--- src/rtl/riscv_ctrl_pkg.sv ---
// Shared RV32I control encodings: opcodes, funct7 qualifiers and the
// per-instruction control bundle carried from D into E.
package riscv_ctrl_pkg;

  localparam logic [6:0] OP_R    = 7'b0110011;
  localparam logic [6:0] OP_LW   = 7'b0000011;
  localparam logic [6:0] OP_I    = 7'b0010011;
  localparam logic [6:0] OP_JALR = 7'b1100111;
  localparam logic [6:0] OP_S    = 7'b0100011;
  localparam logic [6:0] OP_B    = 7'b1100011;
  localparam logic [6:0] OP_J    = 7'b1101111;
  localparam logic [6:0] OP_U    = 7'b0110111;

  localparam logic [6:0] F7_BASE   = 7'b0000000;
  localparam logic [6:0] F7_ALT    = 7'b0100000;
  localparam logic [6:0] F7_MULDIV = 7'b0000001;

  typedef enum logic [3:0] {
    ALU_ADD  = 4'b0000, ALU_SUB  = 4'b0001, ALU_AND  = 4'b0010, ALU_OR   = 4'b0011,
    ALU_XOR  = 4'b0100, ALU_SLT  = 4'b0101, ALU_SLTU = 4'b0110, ALU_SLL  = 4'b0111,
    ALU_SRL  = 4'b1000, ALU_SRA  = 4'b1001, ALU_MUL  = 4'b1010, ALU_MULH = 4'b1011,
    ALU_DIV  = 4'b1100, ALU_DIVU = 4'b1101, ALU_REM  = 4'b1110, ALU_REMU = 4'b1111
  } alu_op_e;

  typedef enum logic [1:0] {
    RES_ALU = 2'b00, RES_MEM = 2'b01, RES_PC4 = 2'b10, RES_IMM = 2'b11
  } result_src_e;

  typedef enum logic [1:0] {
    JMP_NONE = 2'b00, JMP_JAL = 2'b01, JMP_JALR = 2'b10
  } jump_e;

  typedef enum logic [2:0] {
    BR_NONE = 3'b000, BR_BEQ = 3'b001, BR_BNE  = 3'b010, BR_BLT = 3'b011,
    BR_BGE  = 3'b100, BR_BLTU = 3'b101, BR_BGEU = 3'b110
  } branch_e;

  typedef enum logic [2:0] {
    IMM_I = 3'b000, IMM_S = 3'b001, IMM_B = 3'b010, IMM_J = 3'b011, IMM_U = 3'b100
  } imm_src_e;

  typedef struct packed {
    logic        reg_write;
    result_src_e result_src;
    logic        mem_write;
    jump_e       jump;
    branch_e     branch;
    alu_op_e     alu_ctrl;
    logic        alu_src;
    imm_src_e    imm_src;
    logic        lui;
    logic        illegal;
  } ctrl_t;

  localparam ctrl_t CTRL_BUBBLE = '0;

endpackage

--- src/rtl/pipelined_controller_if.sv ---
// D-stage instruction fields and handshake in, registered E-stage control out.
interface pipelined_controller_if #(
  parameter int ALU_CTRL_W = 4
);
  logic [6:0]            op;
  logic [2:0]            funct3;
  logic [6:0]            funct7;
  logic                  ValidD;
  logic                  FlushE;
  logic                  RegWriteE;
  logic [1:0]            ResultSrcE;
  logic                  MemWriteE;
  logic [1:0]            JumpE;
  logic [2:0]            BranchE;
  logic [ALU_CTRL_W-1:0] ALUControlE;
  logic                  ALUSrcE;
  logic [2:0]            ImmSrcE;
  logic                  LUIE;
  logic                  IllegalE;
  logic                  StallReq;
  logic [7:0]            IllegalCount;

  modport master (
    output op, funct3, funct7, ValidD, FlushE,
    input  RegWriteE, ResultSrcE, MemWriteE, JumpE, BranchE, ALUControlE,
           ALUSrcE, ImmSrcE, LUIE, IllegalE, StallReq, IllegalCount
  );

  modport slave (
    input  op, funct3, funct7, ValidD, FlushE,
    output RegWriteE, ResultSrcE, MemWriteE, JumpE, BranchE, ALUControlE,
           ALUSrcE, ImmSrcE, LUIE, IllegalE, StallReq, IllegalCount
  );
endinterface

--- src/rtl/main_decoder.sv ---
// Combinational RV32I (+ optional M subset) decoder producing the D-stage control
// bundle; any illegal encoding collapses to an all-zero bundle with illegal set.
module main_decoder
  import riscv_ctrl_pkg::*;
#(
  parameter int MULDIV_EN = 1
) (
  input  logic [6:0] op_i,
  input  logic [2:0] funct3_i,
  input  logic [6:0] funct7_i,
  output ctrl_t      ctrl_o,
  output logic       muldiv_o
);

  ctrl_t c;
  logic  bad;
  logic  md;

  always_comb begin
    c   = CTRL_BUBBLE;
    bad = 1'b0;
    md  = 1'b0;
    case (op_i)
      OP_R: begin
        c.reg_write = 1'b1;
        case (funct7_i)
          F7_BASE: begin
            case (funct3_i)
              3'b000: c.alu_ctrl = ALU_ADD;
              3'b001: c.alu_ctrl = ALU_SLL;
              3'b010: c.alu_ctrl = ALU_SLT;
              3'b011: c.alu_ctrl = ALU_SLTU;
              3'b100: c.alu_ctrl = ALU_XOR;
              3'b101: c.alu_ctrl = ALU_SRL;
              3'b110: c.alu_ctrl = ALU_OR;
              default: c.alu_ctrl = ALU_AND;
            endcase
          end
          F7_ALT: begin
            case (funct3_i)
              3'b000:  c.alu_ctrl = ALU_SUB;
              3'b101:  c.alu_ctrl = ALU_SRA;
              default: bad = 1'b1;
            endcase
          end
          F7_MULDIV: begin
            // mulhsu/mulhu have no ALU code, so they stay illegal even with M enabled
            if (MULDIV_EN != 0) begin
              md = 1'b1;
              case (funct3_i)
                3'b000:  c.alu_ctrl = ALU_MUL;
                3'b001:  c.alu_ctrl = ALU_MULH;
                3'b100:  c.alu_ctrl = ALU_DIV;
                3'b101:  c.alu_ctrl = ALU_DIVU;
                3'b110:  c.alu_ctrl = ALU_REM;
                3'b111:  c.alu_ctrl = ALU_REMU;
                default: bad = 1'b1;
              endcase
            end else begin
              bad = 1'b1;
            end
          end
          default: bad = 1'b1;
        endcase
      end
      OP_I: begin
        c.reg_write = 1'b1;
        c.alu_src   = 1'b1;
        c.imm_src   = IMM_I;
        case (funct3_i)
          3'b000: c.alu_ctrl = ALU_ADD;
          3'b010: c.alu_ctrl = ALU_SLT;
          3'b011: c.alu_ctrl = ALU_SLTU;
          3'b100: c.alu_ctrl = ALU_XOR;
          3'b110: c.alu_ctrl = ALU_OR;
          3'b111: c.alu_ctrl = ALU_AND;
          3'b001: begin
            c.alu_ctrl = ALU_SLL;
            bad        = (funct7_i != F7_BASE);
          end
          default: begin
            c.alu_ctrl = (funct7_i == F7_ALT) ? ALU_SRA : ALU_SRL;
            bad        = (funct7_i != F7_BASE) && (funct7_i != F7_ALT);
          end
        endcase
      end
      OP_LW: begin
        c.reg_write  = 1'b1;
        c.result_src = RES_MEM;
        c.alu_src    = 1'b1;
        c.imm_src    = IMM_I;
        bad          = (funct3_i != 3'b010);
      end
      OP_S: begin
        c.mem_write = 1'b1;
        c.alu_src   = 1'b1;
        c.imm_src   = IMM_S;
        bad         = (funct3_i != 3'b010);
      end
      OP_B: begin
        c.alu_ctrl = ALU_SUB;
        c.imm_src  = IMM_B;
        case (funct3_i)
          3'b000:  c.branch = BR_BEQ;
          3'b001:  c.branch = BR_BNE;
          3'b100:  c.branch = BR_BLT;
          3'b101:  c.branch = BR_BGE;
          3'b110:  c.branch = BR_BLTU;
          3'b111:  c.branch = BR_BGEU;
          default: bad = 1'b1;
        endcase
      end
      OP_J: begin
        c.reg_write  = 1'b1;
        c.jump       = JMP_JAL;
        c.result_src = RES_PC4;
        c.imm_src    = IMM_J;
      end
      OP_JALR: begin
        c.reg_write  = 1'b1;
        c.jump       = JMP_JALR;
        c.result_src = RES_PC4;
        c.alu_src    = 1'b1;
        c.imm_src    = IMM_I;
        bad          = (funct3_i != 3'b000);
      end
      OP_U: begin
        c.reg_write  = 1'b1;
        c.result_src = RES_IMM;
        c.imm_src    = IMM_U;
        c.lui        = 1'b1;
      end
      default: bad = 1'b1;
    endcase
    if (bad) begin
      c         = CTRL_BUBBLE;
      c.illegal = 1'b1;
      md        = 1'b0;
    end
  end

  assign ctrl_o   = c;
  assign muldiv_o = md;

endmodule

--- src/rtl/pipelined_controller.sv ---
// Decode-stage controller with the D->E control register, mul/div occupancy FSM
// and a saturating illegal-instruction counter.
module pipelined_controller
  import riscv_ctrl_pkg::*;
#(
  parameter int ALU_CTRL_W = 4,
  parameter int MULDIV_EN  = 1,
  parameter int MULDIV_LAT = 4
) (
  input  logic                  clk,
  input  logic                  rst_n,
  pipelined_controller_if.slave bus
);

  typedef enum logic [0:0] {S_IDLE = 1'b0, S_BUSY = 1'b1} md_state_e;

  // BUSY lasts until cnt hits LAT-2, giving LAT-1 stall cycles after the load
  localparam logic [3:0] CNT_LAST = 4'(MULDIV_LAT - 2);

  ctrl_t     ctrl_d;
  logic      muldiv_d;
  ctrl_t     e_q;
  md_state_e state_q;
  logic [3:0] cnt_q;
  logic [7:0] ill_cnt_q;

  main_decoder #(
    .MULDIV_EN (MULDIV_EN)
  ) u_dec (
    .op_i     (bus.op),
    .funct3_i (bus.funct3),
    .funct7_i (bus.funct7),
    .ctrl_o   (ctrl_d),
    .muldiv_o (muldiv_d)
  );

  always_ff @(posedge clk or negedge rst_n) begin
    if (!rst_n) begin
      e_q       <= CTRL_BUBBLE;
      state_q   <= S_IDLE;
      cnt_q     <= '0;
      ill_cnt_q <= '0;
    end else if (bus.FlushE) begin
      e_q     <= CTRL_BUBBLE;
      state_q <= S_IDLE;
      cnt_q   <= '0;
    end else if (state_q == S_BUSY) begin
      if (cnt_q == CNT_LAST) begin
        state_q <= S_IDLE;
      end else begin
        cnt_q <= cnt_q + 4'd1;
      end
    end else if (!bus.ValidD) begin
      e_q <= CTRL_BUBBLE;
    end else begin
      e_q <= ctrl_d;
      if (ctrl_d.illegal && (ill_cnt_q != 8'hFF)) begin
        ill_cnt_q <= ill_cnt_q + 8'd1;
      end
      if (muldiv_d && (MULDIV_LAT > 1)) begin
        state_q <= S_BUSY;
        cnt_q   <= '0;
      end
    end
  end

  assign bus.RegWriteE    = e_q.reg_write;
  assign bus.ResultSrcE   = e_q.result_src;
  assign bus.MemWriteE    = e_q.mem_write;
  assign bus.JumpE        = e_q.jump;
  assign bus.BranchE      = e_q.branch;
  assign bus.ALUControlE  = ALU_CTRL_W'(e_q.alu_ctrl);
  assign bus.ALUSrcE      = e_q.alu_src;
  assign bus.ImmSrcE      = e_q.imm_src;
  assign bus.LUIE         = e_q.lui;
  assign bus.IllegalE     = e_q.illegal;
  assign bus.StallReq     = (state_q == S_BUSY);
  assign bus.IllegalCount = ill_cnt_q;

endmodule

--- src/flat_wrapper.sv ---
// flat-port wrapper written by rule: the top's interface ports become plain ports
module pipelined_controller_flat import riscv_ctrl_pkg::*;
#(
  parameter int ALU_CTRL_W = 4,
  parameter int MULDIV_EN  = 1,
  parameter int MULDIV_LAT = 4
)
  (clk, rst_n, bus_op, bus_funct3, bus_funct7, bus_ValidD, bus_FlushE, bus_RegWriteE, bus_ResultSrcE, bus_MemWriteE, bus_JumpE, bus_BranchE, bus_ALUControlE, bus_ALUSrcE, bus_ImmSrcE, bus_LUIE, bus_IllegalE, bus_StallReq, bus_IllegalCount);
  pipelined_controller_if #(.ALU_CTRL_W(ALU_CTRL_W)) bus_i ();
  input  logic clk;
  input  logic rst_n;
  input wire logic [$bits(bus_i.op)-1:0] bus_op;
  input wire logic [$bits(bus_i.funct3)-1:0] bus_funct3;
  input wire logic [$bits(bus_i.funct7)-1:0] bus_funct7;
  input wire logic [$bits(bus_i.ValidD)-1:0] bus_ValidD;
  input wire logic [$bits(bus_i.FlushE)-1:0] bus_FlushE;
  output wire logic [$bits(bus_i.RegWriteE)-1:0] bus_RegWriteE;
  output wire logic [$bits(bus_i.ResultSrcE)-1:0] bus_ResultSrcE;
  output wire logic [$bits(bus_i.MemWriteE)-1:0] bus_MemWriteE;
  output wire logic [$bits(bus_i.JumpE)-1:0] bus_JumpE;
  output wire logic [$bits(bus_i.BranchE)-1:0] bus_BranchE;
  output wire logic [$bits(bus_i.ALUControlE)-1:0] bus_ALUControlE;
  output wire logic [$bits(bus_i.ALUSrcE)-1:0] bus_ALUSrcE;
  output wire logic [$bits(bus_i.ImmSrcE)-1:0] bus_ImmSrcE;
  output wire logic [$bits(bus_i.LUIE)-1:0] bus_LUIE;
  output wire logic [$bits(bus_i.IllegalE)-1:0] bus_IllegalE;
  output wire logic [$bits(bus_i.StallReq)-1:0] bus_StallReq;
  output wire logic [$bits(bus_i.IllegalCount)-1:0] bus_IllegalCount;
  assign bus_i.op = bus_op;
  assign bus_i.funct3 = bus_funct3;
  assign bus_i.funct7 = bus_funct7;
  assign bus_i.ValidD = bus_ValidD;
  assign bus_i.FlushE = bus_FlushE;
  assign bus_RegWriteE = bus_i.RegWriteE;
  assign bus_ResultSrcE = bus_i.ResultSrcE;
  assign bus_MemWriteE = bus_i.MemWriteE;
  assign bus_JumpE = bus_i.JumpE;
  assign bus_BranchE = bus_i.BranchE;
  assign bus_ALUControlE = bus_i.ALUControlE;
  assign bus_ALUSrcE = bus_i.ALUSrcE;
  assign bus_ImmSrcE = bus_i.ImmSrcE;
  assign bus_LUIE = bus_i.LUIE;
  assign bus_IllegalE = bus_i.IllegalE;
  assign bus_StallReq = bus_i.StallReq;
  assign bus_IllegalCount = bus_i.IllegalCount;
  pipelined_controller #(.ALU_CTRL_W(ALU_CTRL_W), .MULDIV_EN(MULDIV_EN), .MULDIV_LAT(MULDIV_LAT)) u_core (.clk(clk), .rst_n(rst_n), .bus(bus_i));
endmodule
--- config.mk ---
export PLATFORM = ihp-sg13g2
export DESIGN_NAME = pipelined_controller_flat
export DESIGN_NICKNAME = d
export VERILOG_FILES = /design/src/rtl/riscv_ctrl_pkg.sv /design/src/rtl/pipelined_controller_if.sv /design/src/rtl/main_decoder.sv /design/src/rtl/pipelined_controller.sv /design/src/flat_wrapper.sv
export SDC_FILE = /design/constraint.sdc
export NUM_CORES = 1
export LEC_CHECK = 0
export CORE_AREA = 20 20 99 102
export DETAILED_ROUTE_END_ITERATION = 10
export DIE_AREA = 0 0 119 122
export DONT_BUFFER_PORTS = 1
export PLACE_DENSITY = 0.86
export REMOVE_ABC_BUFFERS = 1
export SLEW_MARGIN = 20
export SYNTH_ARGS = -nofsm -noshare
export SYNTH_HDL_FRONTEND = slang
export SYNTH_SLANG_ARGS = --single-unit
--- constraint.sdc ---
create_clock -name clk -period 3.3 [get_ports clk]
set_input_delay 0.165 -clock clk [delete_from_list [all_inputs] [get_ports clk]]
set_output_delay 0.165 -clock clk [all_outputs]
set_load 0.02 [all_outputs]
* Word-level counts from Yosys, hierarchy flattened *
Cells that the tools add are included.

operators by class
  add/sub/neg operators = 2
  eq/ne operators = 23
  mux-type cells = 38
  bitwise operators = 2
  reduce and logical (&&, ||, !) cells = 18

operators by type and width
  cell                                                   number
  two-way mux 19 bit                                     4
  case mux 4 bit (7 select lines)                        2
  equality test 7 x 6 -> 1 bit, second input constant    4
  case mux 4 bit (3 select lines)                        2
  case mux 4 bit (6 select lines)                        1
  equality test 7 bit, second input constant             3
  two-way mux 4 bit                                      5
  case mux 3 bit (6 select lines)                        1
  OR reduction 6 bit                                     3
  two-way mux 1 bit                                      15
  equality test 3 bit, second input constant             4
  case mux 3 bit (4 select lines)                        1
  nonzero test 3 bit                                     3
  adder 8 x 1 -> 8 bit, second input constant            1
  inequality test 8 bit, second input constant           1
  case mux 4 bit (2 select lines)                        1
  OR reduction 2 bit                                     4
  equality test 7 x 1 -> 1 bit, second input constant    1
  equality test 7 x 2 -> 1 bit, second input constant    1
  equality test 7 x 5 -> 1 bit, second input constant    1
  zero test 7 bit                                        1
  inequality test 7 x 6 -> 1 bit, second input constant  1
  nonzero test 7 bit                                     1
  equality test 3 x 2 -> 1 bit, second input constant    2
  other kinds (18)                                       20

storage, ports and cells
  flip-flop bits (word level) = 32
  bits of input ports = 21
  output and inout port bits = 28

* Depth between registers and ports, before layout *
Gate-level depths: netlist of run 1.

  word-level depth = 10
  gate-level depth with buffers = 8
  gate-level depth less buffers = 6

* Cells and area by module *
Synthesis of run 1 repeated with hierarchy kept, for this count alone.

unflattened totals
  cell total of the unflattened synthesis = 245
  area total of the unflattened synthesis = 3702.4 um^2

modules (own cells, without submodules)
  module                instances  cells an instance  area an instance (um^2)  seq. area each (um^2)
  pipelined_controller  1          127                2490.4                   1567.6
  main_decoder          1          118                1212.0                   0.0

* Least setup slack after synthesis of run 1 *
OpenSTA, ideal clock, no wires.

  path type = input to register
  from = input bus_op[6]
  to = register u_core.ill_cnt_q[3], in the netlist u_core.bus.IllegalCount[3]
  library setup time = 0.125 ns
  arrival time = 1.080 ns
  required time = 3.175 ns
  setup slack = 2.095 ns
  cell stages on the path = 8
  buffers on the path = 2
  cell sequence = buf_8 -> or3_1 -> nor4_1 -> a22oi_1 -> and4_2 -> buf_8 -> nor4_2 -> xor2_1

between the ends
  cells in the longest elaborated chain, start to end = 6
  elaborated cells on any way between the ends = 14

ends and longest elaborated chain
  element                                               line                        source
  from (decl)                                           flat_wrapper.sv:12          input wire logic [$bits(bus_i.op)-1:0] bus_op;
  equality test 7 x 2 -> 1 bit (tied with other cells)  main_decoder.sv:23          case (op_i)
  OR reduction 2 bit (no source line)                   -
  case mux 1 bit (6 select lines) (*)                   main_decoder.sv:23
  two-way mux 19 bit (*)                                main_decoder.sv:135         if (bad) begin
  logical AND 1 bit (*)                                 pipelined_controller.sv:57  if (ctrl_d.illegal && (ill_cnt_q != 8'hFF)) begin
  AND reduction 4 bit (no source line) (*)              -
  to (signal assigned)                                  pipelined_controller.sv:58  ill_cnt_q <= ill_cnt_q + 8'd1;
  to (decl)                                             pipelined_controller.sv:25  logic [7:0] ill_cnt_q;

Mark *: on every way between the ends. The rest lies on a longest branch, timed or not.
A chain may end at the register's enable or synchronous reset.

* Final worst setup path of run 1 *
  from = input bus_op[4]
  to = register u_core.ill_cnt_q[6], in the netlist u_core.bus.IllegalCount[6]

The elaborated chain is that of the path after synthesis.

==> results of run 1 <==
## worst max-delay path, cell delays in order
cell and delay (ns):
nand3b_1 0.18, nor4_2 0.18, a22oi_1 0.10, and4_2 0.15, buf_1 0.16, nor4_2 0.20
mux2_1 0.20
## power groups by stage
stage	clock network (mW)	logic, mW	registers, mW
finish	0.184	0.0768	0.621
global placement	0	0.0702	0.626
CTS	0.187	0.0747	0.623
detailed placement	0	0.0723	0.627
floorplan	0	0.0623	0.615
global route	0.201	0.0848	0.627
## registers in the layout, summed over array words and instances, names as in the netlist
signal / cells
u_core.bus.ALUControlE: 4
u_core.bus.ALUSrcE: 1
u_core.bus.BranchE: 3
u_core.bus.IllegalCount: 8
u_core.bus.IllegalE: 1
u_core.bus.ImmSrcE: 3
u_core.bus.JumpE: 2
u_core.bus.MemWriteE: 1
u_core.bus.RegWriteE: 1
u_core.bus.ResultSrcE: 2
u_core.bus.StallReq: 1
u_core.cnt_q: 4
## repair_timing
action / in CTS / in global routing
hold endpoints to repair: 2 / 2
setup buffers: 0 / 0
hold buffers: 1 / 2
## synth_stat cells, drive strengths merged
| master | number | area share |
|---|---|---|
| nor2 | 18 | 0.037 |
| and2 | 4 | 0.011 |
| nand2b | 9 | 0.025 |
| buf | 10 | 0.052 |
| xor2 | 2 | 0.0083 |
| a21oi | 8 | 0.022 |
| or4 | 1 | 0.0041 |
| or2 | 7 | 0.019 |
| nand3b | 4 | 0.014 |
| nor3 | 10 | 0.028 |
| xnor2 | 6 | 0.025 |
| a221oi | 4 | 0.017 |
| nand4 | 3 | 0.0093 |
| and4 | 1 | 0.0046 |
| nor4 | 10 | 0.050 |
| mux2 | 2 | 0.010 |
| and3 | 1 | 0.0036 |
| a22oi | 8 | 0.025 |
| inv | 12 | 0.019 |
| o21ai | 18 | 0.046 |
| nor2b | 6 | 0.017 |
| dfrbpq | 31 | 0.43 |
| a21o | 7 | 0.025 |
| or3 | 4 | 0.014 |
| nand3 | 9 | 0.023 |
| nand2 | 28 | 0.059 |
## final timing paths
kind | from | endpoint | slack, ns
max | bus_op[4] | u_core.bus.IllegalCount[6] | 2.05
min | rst_n | u_core.bus.ALUControlE[3] | 0.05
max reg2reg | u_core.bus.IllegalCount[1] | u_core.bus.IllegalCount[1] | 2.11
min reg2reg | u_core.cnt_q[3] | u_core.cnt_q[3] | 0.35
max in group asynchronous | rst_n | u_core.bus.IllegalCount[2] | 3.22
min in group clk | bus_funct3[2] | u_core.bus.BranchE[2] | 0.07
## area by class of cell
cell class / instances / share of cell area
clock inverters: 1 / 0.00154
clock buffers: 9 / 0.0368
repair buffers: 7 / 0.0220
inverters: 12 / 0.0184
multi-input cells: 170 / 0.493
flip-flops and latches: 31 / 0.428
## kinds of logic (layout without fill, tap and decap cells)
kind of cell    after synthesis  count (layout)
mux                           2               2
flops                        31              31
simple gates                115             115
xor+xnor                      8               8
compound gates               45              45
buf+inv                      22              29
## layer usage
metal   track usage  wire length (um)
Metal5            0                 0
Metal4            0                88
Metal3        0.102              3060
Metal2        0.151              3250
## cell usage in the layout, fill, tap and decap left out, types with 5 or more instances in the layout
master    count
or2_1         5
o21ai_1      18
a22oi_1       8
nand2_1      27
buf_4         9
nand3_1       9
a21o_1        7
nand2b_1      8
inv_1        13
nor2_1       18
a21oi_1       7
nor2b_1       5
nor3_1        9
nor4_2        6
dfrbpq_1     31
xnor2_1       6
==> results.md, run 1 <==
* Share of power burned in registers at 0.704
* Main combinational cell family by area after synthesis: simple AND/OR/NAND/NOR gates
* YS warnings at 1
* Mux contribution to synthesized area at 0.0103
* Boundary Pins at a little under 50
* Antenna Nets Post-Route at 0
* Die height at 122 um
* First-pass GRT wire length at 9730 um
* Period utilization at 0.380
* Worst Hold Class: in2async
* Mean Syn Cell Area at 15.8 um2
* Worst-skew pair later-pin latency at 0.22 ns
* Clk buf depth at 2
* Post-Layout Cell Count at 230
* Multi-input logic area at approximately 1700 um2
* Clk_skew at approximately 0.0027 ns
* Psw at 0.176 mW
* Register area at 1520 um2
* Routed wire length at 6400 um
* Pwr per Cell Area at about 250 nW/um2
* Share of cells above drive strength 1 at 0.104
* Worst-path fanout max at 9
* Hold WS at 0.0497 ns
* Fmax at 0.797 GHz
* Synthesized cell area at 3510 um2
* Worst Max-Slew Pin Slew at 0.283 ns
* Routability cong. at 0.563
* Core footprint at about 6000 um2
* TAP cells at 0
* Post-synthesis xor/xnor area fraction at 0.0330
* Status: complete, no violations
* Vias/cell at 6.77
* Worst-path clk slew at 0.03 ns
* Total CTS buffers at 9
* Final Hold Fails at 0
* Smallest setup slack after layout at ~2 ns
* Clock Power Share at 0.209
* VDD IR-drop max at 0.00141 V
* Core Util, Final at 0.596
* Total GRT Usage at 0.0616
* Max-fanout violation count at 0
* Diodes inserted at 0
* Global route overflow at 0
* Max cap viols at 0
* P_int at 0.705 mW
* Die W at 119 um
* CP endpoint kind: register
* Fin crit period at 1.25 ns
* Dpl hpwl at 4990 um
* Final setup viols at 0
* First DRT Iteration DRCs at about 130
* Root buf cell: buf_4
* First-pass DRT Iterations at 4
* DP Area at 3360 um2
* Wire length per cell at 27.8 um
* Combinational share of power at 0.087
* Post-synthesis sequential area ratio at 0.432
* Largest net degree at the start of global routing at 32
* Static leakage at roughly 160 nW
* TritonCTS clock tree: built
* Number of I/O port buffers at 0
* Nets at 252
* Syn Inst Count at 223
* Initial antenna violation count at 0
* Die footprint at roughly 15,000 um2
* Vias after detailed routing at roughly 1,600
* CP Data Arrival Time at 1.35 ns
* RSZ-0062 raised after global routing: no
* CTS-repair resized insts at 0
* Compound-Gate Fraction of Synth Area at 0.135
* Post-layout instance area at 3550 um2
* Vias in the first global route at ~1,600
* Initial Util at 0.591
* CTS sink count at 31
* Layout fillers at 332
* Area Growth Syn to Fin at 0.878%
* CP Class: in2reg
* Placed cells at between 200 and 250
* Final setup TNS at 0 ns
* CP Launch Type: input port
* Worst reg2reg path depth at 5
* # rows at 20
* Distinct cell type count after synthesis at 37
* H-tree levels at 3
* Switching Fraction at 0.200
* Synthesis-stage register bit count at 31
* Pre-CTS setup slack at ~1.9 ns
* Post-synthesis simple-gate area fraction at 0.319
* Final routed DRC violation total at 0
* Worst Path Required at 3.39 ns
* Final Total Pwr at 0.881 mW
* Normalized max-slew margin at 0.887
* Final Slew Violations at 0
(Power assumes the default switching activity.)
==> run 2, diff against run 1 <==
--- a/config.mk
+++ b/config.mk
@@ -5,6 +5,7 @@
 export SDC_FILE = /design/constraint.sdc
 export NUM_CORES = 1
 export LEC_CHECK = 0
+export ABC_AREA = 1
 export CORE_AREA = 20 20 99 102
 export DETAILED_ROUTE_END_ITERATION = 10
 export DIE_AREA = 0 0 119 122
==> constraint.sdc (replaced) <==
create_clock -name clk -period 1 [get_ports clk]
set_input_delay 0.05 -clock clk [delete_from_list [all_inputs] [get_ports clk]]
set_output_delay 0.05 -clock clk [all_outputs]
set_load 0.02 [all_outputs]
==> results.md, run 2 <==
* Worst r2r dst: u_core.bus.IllegalCount[4]
* Max-fanout violation count at 0
* Die footprint at 14,500 um2
* Routed wire length at 6920 um
* Clk buf depth at 2
* Top-count cell post-synth: nand2_1
* Wire length per cell at 20.8 um
* Mean Syn Cell Area at 13.3 um2
* Worst-skew pair later-pin latency at 0.21 ns
* # rows at 20
* Vias/cell at 5.55
* Synthesis-stage register bit count at 31
* Post-synthesis sequential area ratio at 0.457
* YS warnings at 1
* Final setup viols at 9
* Post-synthesis xor/xnor area fraction at 0.0218
* Final Slew Violations at 0
* CP endpoint kind: register
* Worst path slowest cell: dfrbpq_1
* Critical Path End: u_core.bus.IllegalCount[4]
* Routability cong. at 0.533
* Failing checks: setup timing
* Top post-synthesis cells by area: dfrbpq_1, nand2_1, o21ai_1
* Syn Inst Count at between 200 and 300
* Pwr per Cell Area at 722 nW/um2
* Worst-path clk slew at 0.04 ns
* Smallest setup slack after layout at -0.0867 ns
* Max stage delay on crit path at between 0.15 and 0.2 ns
* Final setup TNS at -0.513 ns
* Multi-input logic area at about 1600 um2
* Nets at between 300 and 400
* Mux contribution to synthesized area at 0
* Worst path most repeated cell: nand3_1
* Normalized max-slew margin at 0.913
* Compound-Gate Fraction of Synth Area at 0.115
* Initial Util at 0.559
* CP Data Arrival Time at 1.18 ns
* Worst path depth at 9
* R2r startpoint: u_core.bus.IllegalCount[2]
* Max cap viols at 0
* Commonest non-fill, non-tap cell in the layout: buf_1
* Crit. Startpoint: u_core.bus.IllegalCount[2]
* Worst-path fanout max at 4
* Final routed DRC violation total at 0
* CP Launch Type: register
* Global route overflow at 0
* Diodes inserted at 0
* H-tree levels at 3
* Worst Path Required at between 1 and 1.5 ns
* Worst reg2reg path depth at 9
* First DRT Iteration DRCs at 62
* Die height at 122 um
* Antenna Nets Post-Route at 0
* Period utilization at 1.09
* First-pass GRT wire length at 11,000 um
* Area Growth Syn to Fin at 23.2%
* Worst Hold Class: in2reg
* CTS sink count at 31
* Distinct cell type count after synthesis at 24
* Initial antenna violation count at 0
* Post-synthesis simple-gate area fraction at 0.332
* Most frequent cells in the layout: buf_1, nand2_1, inv_1
* CP Buf/Inv Count at 1
* CP Class: reg2reg
* Total CTS buffers at 9
* Largest net degree at the start of global routing at 32
* Static leakage at about 140 nW
* Dpl hpwl at 5380 um
* Share of cells above drive strength 1 at 0.151
* Final Hold Fails at 0
* Synth top area share at 0.457
* Synthesized cell area at 3330 um2
* Top FF cell, synth: dfrbpq_1
* Vias in the first global route at 1,860
* Core footprint at 5950 um2
* Boundary Pins at 49
* FF-to-FF setup slack at -0.09 ns
* Die W at 119 um
* CP delay by family, top: simple AND/OR/NAND/NOR gates
* Layout fillers at 297
* Status: finished with violations
* Worst path cell trace: nand3_1 -> nor2b_1 -> nand3_1 -> nor2_2 -> a21oi_2 -> nand2_2 -> inv_2 -> nand3_1 -> nor2b_1
* Final Total Pwr at 2.96 mW
* VDD IR-drop max at 0.00333 V
* Root buf cell: buf_4
* Vias after detailed routing at 1,842
* RSZ-0062 raised after global routing: yes
* Clk_skew at 0.00260 ns
* Register area at 1520 um2
* TAP cells at 0
* Max FFs per register at 8
* Fin crit period at 1.09 ns
* Fmax at 0.920 GHz
* Cell taking the most area after synthesis: dfrbpq_1
* Total GRT Usage at 0.0686
* TritonCTS clock tree: built
* Worst Max-Slew Pin Slew at 0.218 ns
* Number of I/O port buffers at 0
* Main combinational cell family by area after synthesis: simple AND/OR/NAND/NOR gates
* First-pass DRT Iterations at 4
* Top cells by count, synth: nand2_1, inv_1, dfrbpq_1
* Core Util, Final at 0.689
==> run 2: changes by cell type after synthesis, moves of 7 or more <==
| cell | change |
|---|---|
| inv_1 | +22 |
| nand2_1 | +18 |
| nor2_1 | +12 |
| nand3_1 | +10 |
| o21ai_1 | +9 |
| nand2_2 | +7 |
==> run 2: logic make-up (layout without fill, tap and decap cells) <==
kind of cell	count (synthesis)	count (layout)
buffers and inverters	43	125
and+or+nand+nor	130	130
AOI/OAI and AO/OA	41	41
DFF	31	31
xor gates and xnor gates	5	5
==> run 2: power by group <==
part	internal, mW	total, mW	switching (mW)
clock	0.331	0.602	0.271
sequential	1.85	1.89	0.0365
combinational	0.185	0.465	0.280
==> run 2: timing repair <==
item | CTS | global route
hold buffers | 4 | 0
setup buffers | 4 | 11
resized for setup | 3 | 13
pin swaps | 4 | 7
gates cloned | 0 | 0
setup endpoints to repair | 7 | 26
hold endpoints to repair | 36 | 0
==> run 2: metal layers <==
metal | up-vias | track usage | wire length, um
Metal4 | 0 | 0.00103 | 204
Metal5 | - | 0 | 0
Metal2 | 814 | 0.174 | 3540
Metal3 | 42 | 0.109 | 3170
Metal1 | 986 | - | -
==> run 2: through the flow <==
stage / setup WS, ns / hold slack [ns] / area [um2] / std cells
6_report: -0.0867 / 0.0134 / 4100 / 332
4_1_cts: -0.121 / 0.0108 / 3940 / 317
3_3_place_gp: -0.183 / 0.161 / 3700 / 299
2_1_floorplan: -0.172 / 0.147 / 3300 / 247
3_5_place_dp: -0.221 / 0.160 / 3700 / 299
5_1_grt: -0.235 / 0.0106 / 4100 / 332
==> run 2: worst min path at each step <==
stage                                 endpoint  cells after the start       start  slack, ns
floorplan            u_core.bus.ALUControlE[0]                      0       rst_n       0.15
global placement    u_core.bus.IllegalCount[2]                      0       rst_n       0.16
detailed placement  u_core.bus.IllegalCount[1]                      0       rst_n       0.16
CTS                            u_core.cnt_q[3]                      3  bus_FlushE       0.01
global route                   u_core.cnt_q[3]                      3  bus_FlushE       0.01
finish                         u_core.cnt_q[3]                      3  bus_FlushE       0.01
==> run 2: tightest hold or removal path, stage by stage <==
cell	delay, ns
inv_1	0.05
nand3_1	0.05
nand2_1	0.04
==> run 2: area by class of cell <==
cell class | count | area share
inverters | 40 | 0.0571
multi-input cells | 176 | 0.392
flip-flops and latches | 31 | 0.371
clock buffers | 9 | 0.0319
repair buffers | 75 | 0.147
clock inverters | 1 | 0.00133
